### config.mk
export PLATFORM = ihp-sg13g2
export DESIGN_NAME = dmem_lsu
export DESIGN_NICKNAME = d
export VERILOG_FILES = /design/src/rtl/dmem_lsu_pkg.sv /design/src/rtl/dmem_lsu_load_align.sv /design/src/rtl/dmem_lsu.sv
export SDC_FILE = /design/constraint.sdc
export NUM_CORES = 1
export LEC_CHECK = 0
export ABC_CLOCK_PERIOD_IN_PS = 1900
export BUFFER_PORTS_ARGS = -buffer_cell sg13g2_buf_2
export CAP_MARGIN = 25
export CORE_ASPECT_RATIO = 0.8
export CORE_MARGIN = 20
export CORE_UTILIZATION = 30
export DETAILED_ROUTE_END_ITERATION = 12
export PLACE_DENSITY = 0.68
export SLEW_MARGIN = 5
export SYNTH_ARGS = -nofsm -noshare
export SYNTH_HDL_FRONTEND = slang
export SYNTH_SLANG_ARGS = --single-unit
### constraint.sdc
create_clock -name clk -period 1.9 [get_ports clk]
set_clock_uncertainty 0.15 [all_clocks]
set_input_delay 0.38 -clock clk [delete_from_list [all_inputs] [get_ports clk]]
set_output_delay 0.38 -clock clk [all_outputs]
set_load 0.02 [all_outputs]
### src/rtl/dmem_lsu_pkg.sv
// Shared encodings, state type and lane-mask helper for the data-memory load/store unit.
package dmem_lsu_pkg;

    localparam logic [31:0] DMEM_BASE_DEFAULT   = 32'h0000_8000;
    localparam int          DMEM_ADDR_W_DEFAULT = 14;

    localparam logic [1:0] SZ_B = 2'b00;
    localparam logic [1:0] SZ_H = 2'b01;
    localparam logic [1:0] SZ_W = 2'b10;

    typedef enum logic {
        EMPTY = 1'b0,
        FULL  = 1'b1
    } lsu_state_e;

    // Byte lanes touched by an access of the given size at the given (already aligned) offset.
    function automatic logic [3:0] laneMask(input logic [1:0] size, input logic [1:0] offset);
        logic [3:0] mask;
        mask = 4'b0000;
        case (size)
            SZ_B:    mask = 4'b0001 << offset;
            SZ_H:    mask = offset[1] ? 4'b1100 : 4'b0011;
            SZ_W:    mask = 4'b1111;
            default: mask = 4'b0000;
        endcase
        return mask;
    endfunction

endpackage

### src/rtl/dmem_lsu_load_align.sv
// Selects the addressed lanes of a bank read word and sign- or zero-extends them.
module dmem_lsu_load_align
    import dmem_lsu_pkg::*;
(
    input  logic [31:0] i_rdData,
    input  logic [1:0]  i_offset,
    input  logic [1:0]  i_size,
    input  logic        i_unsigned,
    output logic [31:0] o_data
);

    logic [7:0]  w_byte;
    logic [15:0] w_half;

    always_comb begin
        w_byte = 8'h00;
        case (i_offset)
            2'd0: w_byte = i_rdData[7:0];
            2'd1: w_byte = i_rdData[15:8];
            2'd2: w_byte = i_rdData[23:16];
            2'd3: w_byte = i_rdData[31:24];
            default: w_byte = 8'h00;
        endcase
        w_half = i_offset[1] ? i_rdData[31:16] : i_rdData[15:0];

        o_data = 32'h0;
        case (i_size)
            SZ_B:    o_data = {{24{~i_unsigned & w_byte[7]}}, w_byte};
            SZ_H:    o_data = {{16{~i_unsigned & w_half[15]}}, w_half};
            SZ_W:    o_data = i_rdData;
            default: o_data = 32'h0;
        endcase
    end

endmodule

### src/rtl/dmem_lsu.sv
// Load/store initiator for four byte-lane data banks with a one-deep response slot.
// Define LSU_MISALIGN_TRAP_EN to fault misaligned half/word accesses instead of forcing alignment.
module dmem_lsu
    import dmem_lsu_pkg::*;
#(
    parameter logic [31:0] DMEM_BASE   = DMEM_BASE_DEFAULT,
    parameter int          DMEM_ADDR_W = DMEM_ADDR_W_DEFAULT
) (
    input  logic        clk,
    input  logic        rst,
    input  logic        req_valid,
    output logic        req_ready,
    input  logic        req_we,
    input  logic [31:0] req_addr,
    input  logic [1:0]  req_size,
    input  logic        req_unsigned,
    input  logic [31:0] req_wdata,
    output logic        rsp_valid,
    input  logic        rsp_ready,
    output logic [31:0] rsp_rdata,
    output logic        rsp_err,
    output logic [3:0]  mem_valid,
    output logic [3:0]  mem_we,
    output logic [31:0] mem_addr,
    output logic [31:0] mem_wr_data,
    input  logic [31:0] mem_rd_data
);

    lsu_state_e  r_state;
    logic [1:0]  r_offset;
    logic [1:0]  r_size;
    logic        r_unsigned;
    logic        r_isLoad;
    logic        r_err;

    logic        w_fire;
    logic        w_access;
    logic        w_fault;
    logic        w_sizeBad;
    logic        w_inRange;
    logic        w_misalign;
    logic [1:0]  w_offset;
    logic [32:0] w_base;
    logic [32:0] w_limit;
    logic [32:0] w_addrExt;
    logic [31:0] w_loadData;

    // Window check done in 33 bits so a window ending at 2^32 cannot wrap.
    assign w_base    = {1'b0, DMEM_BASE};
    assign w_limit   = w_base + (33'd1 << DMEM_ADDR_W);
    assign w_addrExt = {1'b0, req_addr};
    assign w_inRange = (w_addrExt >= w_base) && (w_addrExt < w_limit);
    assign w_sizeBad = (req_size == 2'b11);

    // Low address bits are always forced aligned; with trapping, misaligned requests fault anyway.
    always_comb begin
        w_offset = req_addr[1:0];
        if (req_size == SZ_H) begin
            w_offset = {req_addr[1], 1'b0};
        end else if (req_size == SZ_W) begin
            w_offset = 2'b00;
        end
    end

`ifdef LSU_MISALIGN_TRAP_EN
    assign w_misalign = ((req_size == SZ_H) && req_addr[0]) ||
                        ((req_size == SZ_W) && (req_addr[1:0] != 2'b00));
`else
    assign w_misalign = 1'b0;
`endif

    assign w_fault   = w_sizeBad || !w_inRange || w_misalign;
    assign req_ready = (r_state == EMPTY) || rsp_ready;
    assign w_fire    = req_valid && req_ready;
    assign w_access  = w_fire && !w_fault;

    // Banks only move their read address when enabled, so a stalled response stays put.
    assign mem_valid = w_access ? 4'b1111 : 4'b0000;
    assign mem_we    = (w_access && req_we) ? laneMask(req_size, w_offset) : 4'b0000;
    assign mem_addr  = {req_addr[31:2], 2'b00};

    always_comb begin
        mem_wr_data = req_wdata;
        case (req_size)
            SZ_B:    mem_wr_data = {4{req_wdata[7:0]}};
            SZ_H:    mem_wr_data = {2{req_wdata[15:0]}};
            default: mem_wr_data = req_wdata;
        endcase
    end

    always_ff @(posedge clk) begin
        if (rst) begin
            r_state    <= EMPTY;
            r_offset   <= 2'b00;
            r_size     <= SZ_B;
            r_unsigned <= 1'b0;
            r_isLoad   <= 1'b0;
            r_err      <= 1'b0;
        end else if (w_fire) begin
            r_state    <= FULL;
            r_offset   <= w_offset;
            r_size     <= req_size;
            r_unsigned <= req_unsigned;
            r_isLoad   <= !req_we;
            r_err      <= w_fault;
        end else if (rsp_ready) begin
            r_state    <= EMPTY;
            r_isLoad   <= 1'b0;
            r_err      <= 1'b0;
        end
    end

    dmem_lsu_load_align u_align (
        .i_rdData   (mem_rd_data),
        .i_offset   (r_offset),
        .i_size     (r_size),
        .i_unsigned (r_unsigned),
        .o_data     (w_loadData)
    );

    assign rsp_valid = (r_state == FULL);
    assign rsp_err   = r_err;
    assign rsp_rdata = (r_isLoad && !r_err) ? w_loadData : 32'h0;

endmodule

### ihp-sg13g2_excerpts/config.mk
# From ihp-sg13g2/config.mk (excerpt)
# The design's config.mk overrides what is set with ?=.
export DONT_USE_CELLS += \
sg13g2_lgcp_1 \
sg13g2_sighold \
sg13g2_slgcp_1 \
sg13g2_dfrbp_2
export IO_PLACER_V ?= Metal2
export IO_PLACER_H ?= Metal3
export CORE_MARGIN ?= 17.5
export PLACE_DENSITY ?= 0.65
export MIN_ROUTING_LAYER    ?= Metal2
export MAX_ROUTING_LAYER    ?= Metal5
### ihp-sg13g2_excerpts/tech.lef
# From ihp-sg13g2/lef/sg13g2_tech.lef (excerpt)
LAYER Metal2
  TYPE ROUTING ;
  DIRECTION VERTICAL ;
  PITCH 0.48 ;
  WIDTH 0.20 ;
END Metal2
LAYER Metal3
  TYPE ROUTING ;
  DIRECTION HORIZONTAL ;
  PITCH 0.42 ;
  WIDTH 0.20 ;
END Metal3
LAYER Metal4
  TYPE ROUTING ;
  DIRECTION VERTICAL ;
  PITCH 0.48 ;
  WIDTH 0.20 ;
END Metal4
LAYER Metal5
  TYPE ROUTING ;
  DIRECTION HORIZONTAL ;
  PITCH 0.42 ;
  WIDTH 0.20 ;
END Metal5
# From ihp-sg13g2/lef/sg13g2_stdcell.lef (excerpt)
SITE CoreSite
  CLASS CORE ;
  SIZE 0.48 BY 3.78 ;
END CoreSite
### ihp-sg13g2_excerpts/setRC.tcl
# From ihp-sg13g2/setRC.tcl (excerpt)
# Resistance in kohm and capacitance in pF, per um of wire. Final timing uses extracted values instead.
set_layer_rc -layer Metal2 -resistance 2.53519E-03 -capacitance 1.69121E-04
set_layer_rc -layer Metal3 -resistance 1.54329E-03 -capacitance 1.82832E-04
set_layer_rc -layer Metal4 -resistance 6.31424E-04 -capacitance 1.66454E-04
set_layer_rc -layer Metal5 -resistance 6.84051E-04 -capacitance 8.57431E-05
set_wire_rc -signal -resistance 2.07259E-03 -capacitance 1.73072E-04
set_wire_rc -clock -resistance 2.48603E-03 -capacitance 1.44812E-04
### ihp-sg13g2_excerpts/cells.lib
/* Parts of the Liberty data used for synthesis and timing (excerpt, values as in the source). It
   holds, for a selection of cell families, the type with the most instances after synthesis of the
   first run. Some cells of the worst setup path after layout of the first run are included. Some of
   that path's arcs have their delay table, with only the index points near the path's slews and
   loads. Of an arc's conditions, only those that set its delay on the path are kept. The other
   tables are samples, cut to their first index points. Everything else is left out. */
/* ihp-sg13g2/lib/sg13g2_stdcell_typ_1p20V_25C.lib */
library (sg13g2_stdcell_typ_1p20V_25C) {
  delay_model : table_lookup;
  capacitive_load_unit (1,pf);
  leakage_power_unit : "1pW";
  time_unit : "1ns";
  voltage_unit : "1V";
  nom_temperature : 25;
  nom_voltage : 1.2;
  operating_conditions (sg13g2_stdcell_typ_1p20V_25C) {
    process : 1;
    temperature : 25;
    voltage : 1.2;
  }
  power_lut_template (POWER_7x7ds1) {
    variable_1 : input_transition_time;
    variable_2 : total_output_net_capacitance;
  }
  lu_table_template (TIMING_DELAY_7x7ds1) {
    variable_1 : input_net_transition;
    variable_2 : total_output_net_capacitance;
  }
  cell (sg13g2_a21oi_1) {
    area : 9.072;
    cell_leakage_power : 114.477;
    pin (Y) {
      direction : "output";
      function : "!((A1*A2)+B1)";
    }
    pin (A1) {
      direction : "input";
      capacitance : 0.00301392;
    }
    pin (A2) {
      direction : "input";
      capacitance : 0.00304949;
    }
    pin (B1) {
      direction : "input";
      capacitance : 0.00287829;
    }
  }
  cell (sg13g2_and2_1) {
    area : 9.072;
    cell_leakage_power : 137.61;
    pin (X) {
      direction : "output";
      function : "(A*B)";
      timing () {
        related_pin : "A";
        timing_sense : positive_unate;
        timing_type : combinational;
        cell_fall (TIMING_DELAY_7x7ds1) {
          index_1 ("0.0186, 0.0966, 0.174");
          index_2 ("0.001, 0.0234");
          values ( \
            "0.0563805, 0.112298", \
            "0.0899375, 0.147249", \
            "0.110853, 0.169767" \
          );
        }
      }
    }
    pin (A) {
      direction : "input";
      capacitance : 0.00254256;
    }
    pin (B) {
      direction : "input";
      capacitance : 0.00253612;
    }
  }
  cell (sg13g2_buf_1) {
    area : 7.2576;
    cell_leakage_power : 110.317;
    pin (X) {
      direction : "output";
      function : "A";
    }
    pin (A) {
      direction : "input";
      capacitance : 0.00226339;
    }
  }
  cell (sg13g2_buf_2) {
    area : 9.072;
    pin (X) {
      direction : "output";
      function : "A";
      timing () {
        related_pin : "A";
        timing_sense : positive_unate;
        timing_type : combinational;
        cell_fall (TIMING_DELAY_7x7ds1) {
          index_1 ("0.0186, 0.0966");
          index_2 ("0.001, 0.0468");
          values ( \
            "0.0610477, 0.122568", \
            "0.0973287, 0.160149" \
          );
        }
      }
    }
    pin (A) {
      direction : "input";
      capacitance : 0.00261926;
    }
  }
  cell (sg13g2_dfrbpq_1) {
    area : 48.9888;
    pin (Q) {
      direction : "output";
      function : "IQ";
      timing () {
        related_pin : "CLK";
        timing_sense : non_unate;
        timing_type : rising_edge;
        cell_rise (TIMING_DELAY_7x7ds1) {
          index_1 ("0.0186, 0.0966");
          index_2 ("0.0234, 0.039");
          values ( \
            "0.221556, 0.264872", \
            "0.259702, 0.303134" \
          );
        }
      }
    }
    pin (CLK) {
      direction : "input";
      capacitance : 0.00276968;
    }
    pin (D) {
      direction : "input";
      capacitance : 0.00141962;
    }
    pin (RESET_B) {
      direction : "input";
      capacitance : 0.00508666;
    }
    ff (IQ,IQN) {
      clear : "RESET_B'";
      clocked_on : "CLK";
      next_state : "D";
    }
  }
  cell (sg13g2_mux2_1) {
    area : 18.144;
    cell_leakage_power : 246.339;
    pin (X) {
      direction : "output";
      function : "(!S*A0)+(S*A1)";
      timing () {
        related_pin : "S";
        timing_sense : negative_unate;
        timing_type : combinational;
        when : "(A0 * !A1)";
        cell_fall (TIMING_DELAY_7x7ds1) {
          index_1 ("0.0966, 0.174");
          index_2 ("0.001, 0.0234, 0.039");
          values ( \
            "0.171992, 0.237997, 0.274246", \
            "0.193266, 0.259153, 0.295551" \
          );
        }
      }
      internal_power () {
        related_pin : "S";
        rise_power (POWER_7x7ds1) {
          index_1 ("0.0186, 0.0966, 0.174");
          index_2 ("0.001, 0.0234, 0.039");
          values ( \
            "0.00907677, 0.00945737, 0.00948487", \
            "0.00898543, 0.00934673, 0.00940513", \
            "0.00895423, 0.00924473, 0.00930633" \
          );
        }
      }
    }
    pin (A0) {
      direction : "input";
      capacitance : 0.00278055;
    }
    pin (A1) {
      direction : "input";
      capacitance : 0.00288461;
    }
    pin (S) {
      direction : "input";
      capacitance : 0.00505031;
    }
  }
  cell (sg13g2_nand2_1) {
    area : 7.2576;
    cell_leakage_power : 81.2456;
    pin (Y) {
      direction : "output";
      function : "!(A*B)";
    }
    pin (A) {
      direction : "input";
      capacitance : 0.00288593;
    }
    pin (B) {
      direction : "input";
      capacitance : 0.00297812;
    }
  }
}
=== After elaboration in Yosys (flattened, before gate mapping) ===
Cells that the tools add are included.

* Word-level logic and storage cells: 51
* Input bits: 104
* Register bits: 8
* Output and inout bits: 107

* Eq/ne operators: 8
* Shift-type cells: 1
* Order comparisons: 2
* Multiplexer cells: 15
* Reduce and logical (&&, ||, !) cells: 15
* Bitwise operators: 4

{| class="wikitable"
|+ Operator list
! cell !! count
|-
| 32-bit case mux with 3 select lines || 1
|-
| 32-bit case mux with 2 select lines || 1
|-
| 32-bit by 16-bit >= comparator with 1-bit output, second input constant || 1
|-
| 32-bit by 16-bit < comparator with 1-bit output, second input constant || 1
|-
| 32-bit 2-to-1 mux || 1
|-
| 8-bit case mux with 4 select lines || 1
|-
| 16-bit 2-to-1 mux || 1
|-
| 4-bit 2-to-1 mux || 3
|-
| 4-bit case mux with 3 select lines || 1
|-
| 2-bit == test, second input constant || 5
|-
| 2-bit by 1-bit == test with 1-bit output, second input constant || 3
|-
| 2-bit logical NOT || 3
|-
| 1-bit logical AND || 5
|-
| 1-bit logical NOT || 4
|-
| 1-bit 2-to-1 mux || 4
|-
| 2-bit 2-to-1 mux || 2
|-
| 1-bit by 2-bit << shifter with 4-bit output, first input constant || 1
|-
| 1-bit bitwise AND || 2
|-
| 1-bit logical OR || 2
|-
| 1-bit NOT || 2
|-
| 2-bit nonzero test || 1
|}

=== Depth between registers and ports, before layout ===
Gate-level depths: netlist of the first run.

* Word-level depth: 8
* Mapped depth: 6
* Gate-level depth less buffers: 4

=== Modules after synthesis ===
From an unflattened synthesis of the first run, not the netlist that was laid out.

* Cell total of the unflattened synthesis: 317
* Area, all modules: 3305.2 sq um

{| class="wikitable"
|+ By module, submodules not included
! module !! sequential area each (sq um) !! times used !! area each (sq um) !! cells an instance
|-
| dmem_lsu || 391.9 || 1 || 2151.9 || 198
|-
| dmem_lsu_load_align || 0.0 || 1 || 1153.3 || 119
|}

=== Least setup slack after synthesis of the first run ===
Ideal clock, no wire load.

* Path type: input-to-output
* From: input port rsp_ready
* To: output port mem_we[0]
* Path buffers: 0
* Required time: 1.370 ns
* Slack: 0.294 ns
* Data arrival time: 1.076 ns
* Cell stages on the path: 4
* Path through: nand2b_1 nand3_1 nor4_2 nor2b_1

* Longest elaborated chain between the ends: 5

{| class="wikitable"
|+ RTL lines
! element !! RTL line !! source
|-
| from (decl) || dmem_lsu.sv:19 || <nowiki>input logic rsp_ready,</nowiki>
|-
| 1-bit logical OR || dmem_lsu.sv:73 || <nowiki>assign req_ready = (r_state == EMPTY) || rsp_ready;</nowiki>
|-
| 1-bit logical AND || dmem_lsu.sv:74 || <nowiki>assign w_fire = req_valid && req_ready;</nowiki>
|-
| 1-bit logical AND || dmem_lsu.sv:75 || <nowiki>assign w_access = w_fire && !w_fault;</nowiki>
|-
| 1-bit logical AND || dmem_lsu.sv:79 || <nowiki>assign mem_we = (w_access && req_we) ? laneMask(req_size, w_offset) : 4'b0000;</nowiki>
|-
| 4-bit 2-to-1 mux || dmem_lsu.sv:79 ||
|-
| to (decl) || dmem_lsu.sv:23 || <nowiki>output logic [3:0] mem_we,</nowiki>
|}

Every way passes these cells.

=== Worst setup path after layout of the first run ===
* From: register r_offset[1]
* To: output port rsp_rdata[27]

* Longest elaborated chain between the ends: 5
* Elaborated cells on any way between the ends: 10
* Those cells by class: 3 x eq/ne; 4 x mux; 2 x bitwise; 1 x reduce/logical

{| class="wikitable"
|+ RTL lines
! element !! RTL line !! source
|-
| from (decl) || dmem_lsu.sv:30 || <nowiki>logic [1:0] r_offset;</nowiki>
|-
| from (signal assigned) || dmem_lsu.sv:101 || <nowiki>r_offset <= w_offset;</nowiki>
|-
| 2-bit == test, or another cell as far along || dmem_lsu_load_align.sv:17 || <nowiki>case (i_offset)</nowiki>
|-
| 8-bit case mux with 4 select lines || dmem_lsu_load_align.sv:17 ||
|-
| 1-bit bitwise AND || dmem_lsu_load_align.sv:28 || <nowiki>SZ_B: o_data = {{24{~i_unsigned & w_byte[7]}}, w_byte};</nowiki>
|-
| 32-bit case mux with 3 select lines (*) || dmem_lsu_load_align.sv:27 || <nowiki>case (i_size)</nowiki>
|-
| 32-bit 2-to-1 mux (*) || dmem_lsu.sv:123 || <nowiki>assign rsp_rdata = (r_isLoad && !r_err) ? w_loadData : 32'h0;</nowiki>
|-
| to (decl) || dmem_lsu.sv:20 || <nowiki>output logic [31:0] rsp_rdata,</nowiki>
|}

Every way passes the cells marked *; elsewhere a longest branch is shown, timed or not.

=== The excerpt's cells in the synthesized netlist of the first run ===
{| class="wikitable"
|+ Instances and area
! cell !! count !! area of all instances (sq um)
|-
| buf_1 || 55 || 399.2
|-
| a21oi_1 || 49 || 444.5
|-
| nand2_1 || 45 || 326.6
|-
| mux2_1 || 25 || 453.6
|-
| and2_1 || 13 || 117.9
|-
| dfrbpq_1 || 8 || 391.9
|-
| buf_2 || 4 || 36.3
|-
| types not in the excerpt (18) || 74 || 725.2
|-
| total || 273 || 2895.2
|}

=== Worst setup path after layout of the first run, arc by arc ===
Loads are pin plus wire capacitance. Wire resistance can move a delay away from a plain table lookup.

* Path type: reg-to-output
* Clock arrival at the launching flip-flop: 0.1582 ns

{| class="wikitable"
|+ Arcs
! cell !! arc !! edges !! wire delay to the input (ns) !! slew at the input (ns) !! fanout !! load (pF) !! cell delay (ns) !! arrival at the output (ns)
|-
| dfrbpq_1 || CLK->Q || rise->rise || 0.0000 || 0.0323 || 6 || 0.0329 || 0.2544 || 0.4126
|-
| mux2_1 || S->X || rise->fall || 0.0005 || 0.1387 || 2 || 0.0065 || 0.1997 || 0.6128
|-
| and2_1 || A->X || fall->fall || 0.0000 || 0.0436 || 2 || 0.0145 || 0.1010 || 0.7138
|-
| a21oi_2 || B1->Y || fall->rise || 0.0002 || 0.0543 || 8 || 0.0422 || 0.1786 || 0.8925
|-
| buf_2 || A->X || rise->rise || 0.0004 || 0.1961 || 7 || 0.0290 || 0.1675 || 1.0605
|-
| a21oi_1 || A1->Y || rise->fall || 0.0001 || 0.0725 || 1 || 0.0063 || 0.0843 || 1.1449
|-
| buf_2 || A->X || fall->fall || 0.0001 || 0.0628 || 1 || 0.0239 || 0.1125 || 1.2575
|}

* Data arrival time: 1.2579 ns
* Required time: 1.3700 ns
* Slack: 0.1121 ns

==> results of run 1 <==
==> flip-flops by register name, summed over array words and instances (netlist names) <==
name and cells:
r_offset 2, r_size 2, r_isLoad 1, r_unsigned 1, rsp_err 1, rsp_valid 1
==> layer usage <==
metal	vias to the layer above	track usage (%)
Metal5	-	0
Metal1	1198	-
Metal4	2	0
Metal3	52	13.6
Metal2	1076	17.7
==> critical path, delay by kind of cell, from the launching register on <==
kind / cells / cell delay, ns
flip-flops: 1 / 0.25
AND/OR/NAND/NOR: 1 / 0.10
AO/OA/AOI/OAI: 2 / 0.26
buffers and inverters: 2 / 0.28
multiplexers: 1 / 0.20
==> how the worst max path moves through the flow <==
stage / to / slack (ns) / depth (start not counted)
after detailed placement: mem_valid[2] / 0.13 / 5
after global routing: rsp_rdata[27] / 0.01 / 7
final: rsp_rdata[27] / 0.11 / 6
after floorplan: mem_we[0] / 0.29 / 4
after global placement: mem_we[2] / 0.17 / 6
after CTS: rsp_rdata[20] / 0.07 / 6
==> area by class of cell <==
| type | instances | area, um2 | area share, % |
|---|---|---|---|
| tie cells | 10 | 72.6 | 1.67 |
| clock buffers | 3 | 43.5 | 1.00 |
| flip-flops and latches | 8 | 392 | 9.02 |
| multi-input cells | 195 | 1990 | 45.8 |
| inverters | 7 | 38.1 | 0.876 |
| repair buffers | 203 | 1810 | 41.7 |
==> stage by stage <==
stage | setup WS [ns] | instances
after CTS | 0.0744 | 426
after global placement | 0.172 | 423
after global routing | 0.0113 | 426
after detailed placement | 0.132 | 423
final | 0.112 | 426
after floorplan | 0.294 | 281
==> placed cells by master (no fill, tap or decap) <==
master             n
sg13g2_a21o_1      1
sg13g2_a21oi_1    49
sg13g2_a21oi_2     2
sg13g2_a22oi_1    16
sg13g2_and2_1     13
sg13g2_buf_1      17
sg13g2_buf_2     186
sg13g2_buf_4       3
sg13g2_dfrbpq_1    8
sg13g2_inv_1       7
sg13g2_mux2_1     25
sg13g2_nand2_1    45
sg13g2_nand2b_1    3
sg13g2_nand3_1     4
sg13g2_nand3b_1    1
sg13g2_nand4_1     2
sg13g2_nor2_1      6
sg13g2_nor2_2      1
sg13g2_nor2b_1     6
sg13g2_nor2b_2     1
sg13g2_nor3_1      4
sg13g2_nor4_1      3
sg13g2_nor4_2      2
sg13g2_o21ai_1    11
sg13g2_tiehi       8
sg13g2_tielo       2
==> repair_timing <==
action                                  CTS  global route
endpoints found under the setup margin    0            12
resized for setup                         0             2
hold buffers                              0             0
==> power by group through the flow <==
| stage | registers, mW | logic (mW) | clock network (mW) |
|---|---|---|---|
| after CTS | 0.244 | 0.362 | 0.0947 |
| after detailed placement | 0.247 | 0.360 | 0 |
| after floorplan | 0.246 | 0.212 | 0 |
| after global routing | 0.245 | 0.391 | 0.104 |
| after global placement | 0.246 | 0.355 | 0 |
| final | 0.245 | 0.363 | 0.0919 |
==> cells by family (layout without fill, tap and decap cells) <==
group	count (synthesis)	in the layout	synth area share, %
AO/OA/AOI/OAI	79	79	26.2
buffers and inverters	68	213	17.4
flip-flops	8	8	13.5
multiplexers	25	25	15.7
other	2	10	0.501
AND/OR/NAND/NOR	91	91	26.7
==> impl_metrics.toml, run 1 <==
[detailed_routing]
initialDrtViolationCount = 67
wl_metal3_mm = 5.89
totalWireLength_mm = 11.6
drc_errors = 0
firstDrtPassIters = 4
routed-via-count = 2328
routed_wire_per_std_cell_um = 27.3
metal4_wirelength_um = 253
avgViaCountPerCell = 5.46
maxUsedRoutingLayer = "Metal5"
final_antenna_net_count = 0
drt-metal2-wl_mm = 5.48

[critical_path]
crit_path_cell_trace = "mux2_1 > and2_1 > a21oi_2 > buf_2 > a21oi_1 > buf_2"
timing.critical_path.slowest_cell_delay_ns = 0.25
ff2ff_path_depth = 4
setup.worst_path.class = "flop to output port"
crit_arrival_ns = 1.26
start_point_of_the_critical_path = "r_offset[1]"
reg2reg_slack_ns = 0.82
r2r_end = "rsp_err"
worstPathMaxFanout = 8
path_common_cell = "sg13g2_buf_2"
critical_path.reg2reg.startpoint = "rsp_valid"
crit_path_slowest_cell = "sg13g2_dfrbpq_1"
cp_data_required_time_ns = 1.37
startpoint_class_of_the_critical_path = "flop"
worstSetupEndpointType = "output port"

[global_route]
grt_max_degree = 9
number_of_global_route_vias_before_repair = 2348
grt_pass1_wl_mm = 16.4
grt_usage_pct = 7.73
sum_of_overflow_across_all_layers_after_global_routing = 0
grt_antenna_before_repair = 0

[floorplanning]
io-pin-count = 211
floorplan.rows = 22
die-height_um = 128
floorplan.die.width_um = 150
die-area_mm2 = 0.0192
core_region_area_mm2 = 0.00910
starting_density_pct = 31.8
well_tap_count = 0

[layout]
layout.cell_area.non_filler_mm2 = 0.00435
area_growth_syn_to_layout_pct = 50.1
design.final.nets = 532
diodes = 0
utilization_of_the_core_after_routing_pct = 47.8
final.fill_count = 614
layout-drive-gt1-share_pct = 45.8

[cts]
tritoncts = "built"
clk-insertion-delay-late_ns = 0.16
cts-htree-levels = 1
cts.sink_count = 8
postCtsSetupBuffers = 0
cts.reportedPaths.clkPinSlew_ns = 0.03
numCtsBuffers = 3
clockBufferDepth = 2
clock-root-buffer = "sg13g2_buf_4"

[logic_synthesis]
synth.most_common_cell = "sg13g2_buf_1"
sequential_cell_area_fraction_in_the_yosys_report_pct = 13.5
ys_top_cells_by_area = "sg13g2_mux2_1 16%, sg13g2_a21oi_1 15%, sg13g2_buf_1 14%, sg13g2_dfrbpq_1 14%, sg13g2_nand2_1 11%"
ys_ff_latch = 8
ys_warn_count = 1
syn-mean-instance-area_um2 = 10.6
synth.distinct_cells = 25
mappedNetlistArea_mm2 = 0.00290
yosysTopAreaCellShare_pct = 15.7
synthTopCellsByCount = "55 x sg13g2_buf_1, 49 x sg13g2_a21oi_1, 45 x sg13g2_nand2_1, 25 x sg13g2_mux2_1, 16 x sg13g2_a22oi_1"
syn_inst = 273
synth-main-ff-cell = "sg13g2_dfrbpq_1"
netlist.top_cell.by_area = "sg13g2_mux2_1"

[power]
power.share.switching_pct = 34.9
power_frac_seq_pct = 34.9
power_leakage_nw = 316
internal-power_mw = 0.456
switching_power_mw = 0.244
totalPowerFinal_mw = 0.700
ir_drop_v = 0.00102
power_density_mw_per_mm2 = 161
comb_power_share_pct = 51.9
clock_share_of_power_pct = 13.1

[place]
globalplace.congestion = 0.643
placed_area_mm2 = 0.00430
detailed_place_hpwl_mm = 10.3
portBuffers = 184

[sta]
final_hold_viol_count = 0
setup-violations-final = 0
drv_fanout = 0
timing.final.max_slew_violations = 0
setup-tns-final_ns = 0
fin_crit_sh_pct = 94.1
max_slew.worst_pin.slew_ns = 0.325
timing.fmax_mhz = 559
grt_setup_unrepaired = "no"
post-route-min-period_ns = 1.79
relSlewSlack_pct = 87.1
holdWs_ns = 0.158

[run]
timing.max_cap.violations = 0

[worst_hold_path]
hold_depth = 2
worstHoldPathType = "flop to flop"
whs_endpoint = "r_isLoad"
hold_path_startpoint = "r_isLoad"

[status]
outcome = "completed"
No activity file was read; power rests on OpenSTA's default activity.
==> inputs of run 2 (changes only) <==
- ABC_CLOCK_PERIOD_IN_PS: 1900 -> 1600
- CAP_MARGIN: 25 -> 30
- PLACE_DENSITY: 0.68 -> 0.71
- clock period: 1.9 -> 1.6 ns (I/O delays scaled with it)
==> run 2 against run 1 <==
The run now ends with setup timing unresolved. Sequential cell count unchanged. Critical path type is now input pin to output port. Critical endpoint is now mem_we[2]. Wire length increased by 2.6%. Register-to-register slack got worse by 0.32 ns. Clock-buffer cell count unchanged. Highest routed layer unchanged.
==> impl_metrics.toml, run 2 (same netlist as run 1, synthesis figures left out) <==
[critical_path]
startpoint_class_of_the_critical_path = "input pin"
critical_path.reg2reg.startpoint = "rsp_valid"
worstPathMaxFanout = 4
timing.critical_path.slowest_cell_delay_ns = 0.23
setup.worst_path.class = "input pin to output port"
cp_data_required_time_ns = 1.13
start_point_of_the_critical_path = "req_addr[14]"
crit_arrival_ns = 1.17
crit_path_slowest_cell = "sg13g2_nor4_2"
crit_path_cell_trace = "buf_16 > nor4_2 > nand4_1 > nor4_2 > nor2b_1 > buf_2"
path_common_cell = "sg13g2_nor4_2"
worstSetupEndpointType = "output port"

[detailed_routing]
drt-metal2-wl_mm = 5.75
initialDrtViolationCount = 70
final_antenna_net_count = 0
drc_errors = 0
metal4_wirelength_um = 307
totalWireLength_mm = 11.9
routed_wire_per_std_cell_um = 26.9
wl_metal3_mm = 5.87
routed-via-count = 2392
avgViaCountPerCell = 5.39
firstDrtPassIters = 4

[power]
clock_share_of_power_pct = 12.6
switching_power_mw = 0.299
comb_power_share_pct = 54.2
power_density_mw_per_mm2 = 184
power_frac_seq_pct = 33.2
power.share.switching_pct = 34.0
ir_drop_v = 0.00124
power_leakage_nw = 302
internal-power_mw = 0.580
totalPowerFinal_mw = 0.880

[sta]
max_slew.worst_pin.slew_ns = 0.232
final_hold_viol_count = 0
timing.final.max_slew_violations = 0
drv_fanout = 0
setup-violations-final = 4
holdWs_ns = 0.154
setup-tns-final_ns = -0.132
fin_crit_sh_pct = 103
worst_slack_ns = -0.0410
post-route-min-period_ns = 1.64
timing.fmax_mhz = 609
grt_setup_unrepaired = "yes"
relSlewSlack_pct = 90.7

[layout]
mostFrequentLayoutCell = "sg13g2_buf_2"
diodes = 0
layout-drive-gt1-share_pct = 49.8
multi_input_area_mm2 = 0.00206
mostFrequentLayoutCells = "186 x sg13g2_buf_2, 48 x sg13g2_a21oi_1, 45 x sg13g2_nand2_1"
final.fill_count = 567
area_growth_syn_to_layout_pct = 64.8
layout.cell_area.non_filler_mm2 = 0.00477
seq_area_um2 = 399
design.final.nets = 550
layout_top_registers = "r_offset x2, r_size x2"

[global_route]
grt_usage_pct = 7.79
sum_of_overflow_across_all_layers_after_global_routing = 0
grt_max_degree = 9
grt_pass1_wl_mm = 16.6
number_of_global_route_vias_before_repair = 2382
grt_antenna_before_repair = 0

[cts]
clockBufferDepth = 2
cts-htree-levels = 1
tritoncts = "built"
clk-insertion-delay-late_ns = 0.16
cts.reportedPaths.clkPinSlew_ns = 0.03
cts.sink_count = 8
holdBufCountCts = 0
clock-root-buffer = "sg13g2_buf_4"
numCtsBuffers = 3

[place]
globalplace.congestion = 0.656
preCtsSetupSlack_ns = -0.0547
detailed_place_hpwl_mm = 10.4
portBuffers = 184
placed_area_mm2 = 0.00441

[status]
outcome = "finished with violations"
failed_checks = "setup timing"

[floorplanning]
floorplan.die.width_um = 150
well_tap_count = 0
die-area_mm2 = 0.0192
floorplan.rows = 22
io-pin-count = 211
core_region_area_mm2 = 0.00910
die-height_um = 128
starting_density_pct = 31.8

[run]
timing.max_cap.violations = 0

[worst_hold_path]
hold_path_startpoint = "r_isLoad"
worstHoldPathType = "flop to flop"
## run 2: changes by cell type in the layout (fill, tap and decap cells not counted), moves of 3 or more
cell             before  now
sg13g2_buf_8          0    8
sg13g2_buf_1         17   23
sg13g2_dfrbpq_1       8    4
sg13g2_dfrbpq_2       0    4
sg13g2_nor4_1         3    0
sg13g2_nor4_2         2    5
## run 2: path summary, 6_finish.rpt
kind / cells past startpoint / slack (ns) / endpoint
hold reg to reg: 2 / 0.15 / r_isLoad
hold / removal: 2 / 0.15 / r_isLoad
setup / recovery: 6 / -0.04 / mem_we[2]
setup reg to reg: 7 / 0.50 / rsp_err
## run 2: stage by stage
| stage | cells | utilization, % |
|---|---|---|
| final | 444 | 52.4 |
| after detailed placement | 433 | 48.4 |
| after CTS | 438 | 50.6 |
| after global routing | 444 | 52.4 |
| after global placement | 433 | 48.4 |
| after floorplan | 281 | - |
## run 2: layer usage
layer / global-route usage (%) / up-vias / share of wire [%]
Metal5: 0 / - / 0.0084
Metal4: 0.0493 / 2 / 2.6
Metal1: - / 1238 / -
Metal3: 13.5 / 71 / 49
Metal2: 18.2 / 1081 / 48
## run 2: repair_timing
action / in CTS / in global routing
endpoints found under the hold margin: 0 / 0
setup endpoints to repair: 31 / 38
setup buffers: 2 / 6
pin swaps: 7 / 9
gates resized for setup: 18 / 16
## run 2: final cells by class
type,instances,share of cell area (%)
clock buffer,3,0.913
multi-input combinational,195,43.1
timing repair buffer,221,45.3
inverter,7,0.798
sequential,8,8.37
tie,10,1.52
## run 2: power by group through the flow
stage	Clock, mW	Sequential [mW]	Combinational, mW
floorplan	0	0.292	0.252
global placement	0	0.293	0.432
detailed placement	0	0.293	0.439
CTS	0.111	0.292	0.456
global route	0.117	0.294	0.508
finish	0.111	0.293	0.477
## run 2: worst max-delay path: cells and delay by family
family | cells | cell delay [ns]
and+or+nand+nor | 4 | 0.68
buffers and inverters | 2 | 0.17
==> inputs of run 3 (changes only) <==
--- a/constraint.sdc
+++ b/constraint.sdc
@@ -4,2 +4,2 @@
 set_output_delay 0.32 -clock clk [all_outputs]
-set_load 0.02 [all_outputs]
+set_load 0.01 [all_outputs]
==> run 3 against run 2 <==
The flow now finishes without violations. Largest power group unchanged. Worst setup slack gained 0.054 ns. Sequential share of layout area rose by 0.21 points. First-iteration DRC count is 46% higher. Hold slack improved by 0.0097 ns. Clock-buffer cell count did not move.
==> impl_metrics.toml, run 3 (same netlist as run 1, synthesis figures left out) <==
[power]
ir_drop_v = 0.00558
power_density_mw_per_mm2 = 180
clock_share_of_power_pct = 13.0
comb_power_share_pct = 51.8
switching_power_mw = 0.256
power.share.switching_pct = 30.7
power_leakage_nw = 311
internal-power_mw = 0.576
power_frac_seq_pct = 35.2

[critical_path]
worstSetupEndpointType = "output port"
worstPathMaxFanout = 4
reg2reg_slack_ns = 0.54
startpoint_class_of_the_critical_path = "input pin"
worstPathBufferInverterCount = 2
crit_arrival_ns = 1.12
cpLargestDelayFamily = "simple AND/OR/NAND/NOR gates"
path_common_cell = "sg13g2_nor4_2"
cp_data_required_time_ns = 1.13
timing.critical_path.slowest_cell_delay_ns = 0.21
crit_path_cell_trace = "buf_16 > nor4_2 > nand4_1 > nor4_2 > nor2b_1 > buf_2"
setup.worst_path.class = "input pin to output port"
crit_path_slowest_cell = "sg13g2_nor4_2"

[floorplanning]
floorplan.rows = 22
floorplan.die.width_um = 150
die-height_um = 128
core_region_area_mm2 = 0.00910
io-pin-count = 211
die-area_mm2 = 0.0192
well_tap_count = 0
starting_density_pct = 31.8

[layout]
mostFrequentLayoutCells = "189 x sg13g2_buf_2, 46 x sg13g2_a21oi_1, 45 x sg13g2_nand2_1"
diodes = 0
design.final.nets = 541
layout.cell_area.non_filler_mm2 = 0.00463
final.fill_count = 565
mostFrequentLayoutCell = "sg13g2_buf_2"
layout_top_registers = "r_offset x2, r_size x2"
utilization_of_the_core_after_routing_pct = 50.9
area_growth_syn_to_layout_pct = 60.0
layout-drive-gt1-share_pct = 50.6

[cts]
numCtsBuffers = 3
cts.reportedPaths.clkPinSlew_ns = 0.03
clk-insertion-delay-late_ns = 0.16
clock-root-buffer = "sg13g2_buf_4"
holdBufCountCts = 0
cts.sink_count = 8
clockBufferDepth = 2
cts-htree-levels = 1
tritoncts = "built"

[sta]
relSlewSlack_pct = 89.8
post-route-min-period_ns = 1.59
worst_slack_ns = 0.0129
drv_fanout = 0
timing.fmax_mhz = 630
grt_setup_unrepaired = "yes"
timing.final.max_slew_violations = 0
fin_crit_sh_pct = 99.2
final_hold_viol_count = 0
setup-violations-final = 0
max_slew.worst_pin.slew_ns = 0.256

[detailed_routing]
final_antenna_net_count = 0
initialDrtViolationCount = 102
avgViaCountPerCell = 5.38
firstDrtPassIters = 4
routed_wire_per_std_cell_um = 26.9
drc_errors = 0
routed-via-count = 2342
totalWireLength_mm = 11.7

[run]
timing.max_cap.violations = 0

[global_route]
grt_pass1_wl_mm = 16.5
grt_max_degree = 9
sum_of_overflow_across_all_layers_after_global_routing = 0
grt_usage_pct = 7.71
number_of_global_route_vias_before_repair = 2356
grt_antenna_before_repair = 0

[place]
placed_area_mm2 = 0.00437
globalplace.congestion = 0.655
portBuffers = 184
detailed_place_hpwl_mm = 10.3
preCtsSetupSlack_ns = -0.0270

[worst_hold_path]
worstHoldPathType = "flop to flop"

[status]
outcome = "completed"
-- run 3: changes by cell type in the layout (fill, tap and decap cells not counted), sizes merged --
cell  before  now
buf      224  215
-- run 3: final timing paths --
path / startpoint / end / cells after the start
worst max-delay path: req_addr[29] / mem_we[2] / 6
worst min-delay path: r_isLoad / r_isLoad / 2
worst max register to register: rsp_valid / rsp_err / 5
worst min register to register: r_isLoad / r_isLoad / 2
-- run 3: power by group through the flow --
| stage | clock (mW) | sequential [mW] | combinational, mW |
|---|---|---|---|
| after CTS | 0.110 | 0.291 | 0.401 |
| final | 0.108 | 0.293 | 0.431 |
| after detailed placement | 0 | 0.293 | 0.394 |
| after global routing | 0.120 | 0.294 | 0.464 |
| after floorplan | 0 | 0.291 | 0.207 |
| after global placement | 0 | 0.293 | 0.388 |
-- run 3: routing by layer --
metal   wire [um]  track usage (%)  vias up
Metal1          -                -     1215
Metal2       5660             18.0     1087
Metal3       5830             13.3       40
Metal4        196           0.0493        0
Metal5          0                0        -
-- run 3: worst reg2reg max path: cells and delay by family, from the launching register on --
family        cells  stage delay [ns]
simple gates      4             0.48
flops             1             0.18
buf+inv           1             0.13
-- run 3: final cells by class --
cell class	count	area [um2]	share of cell area, %
inverters	7	38.1	0.823
repair buffers	212	2030	43.9
flip-flops and latches	8	397	8.58
clock buffers	3	43.5	0.940
multi-input cells	195	2050	44.2
tie cells	10	72.6	1.57
-- run 3: repair_timing --
action	CTS	global route
hold endpoints to repair	0	0
gates resized for setup	9	19
setup buffers	0	4
pin swaps	4	6
endpoints found under the setup margin	25	38
-- run 3: metrics by stage --
stage / total power, mW / cells / hold slack (ns) / TNS [ns]
3_3_place_gp: 0.681 / 428 / 0.145 / 0
6_report: 0.832 / 435 / 0.164 / 0
2_1_floorplan: 0.498 / 281 / 0.126 / 0
4_1_cts: 0.802 / 431 / 0.164 / -0.0458
5_1_grt: 0.878 / 435 / 0.177 / -0.534
3_5_place_dp: 0.688 / 428 / 0.150 / -0.0706
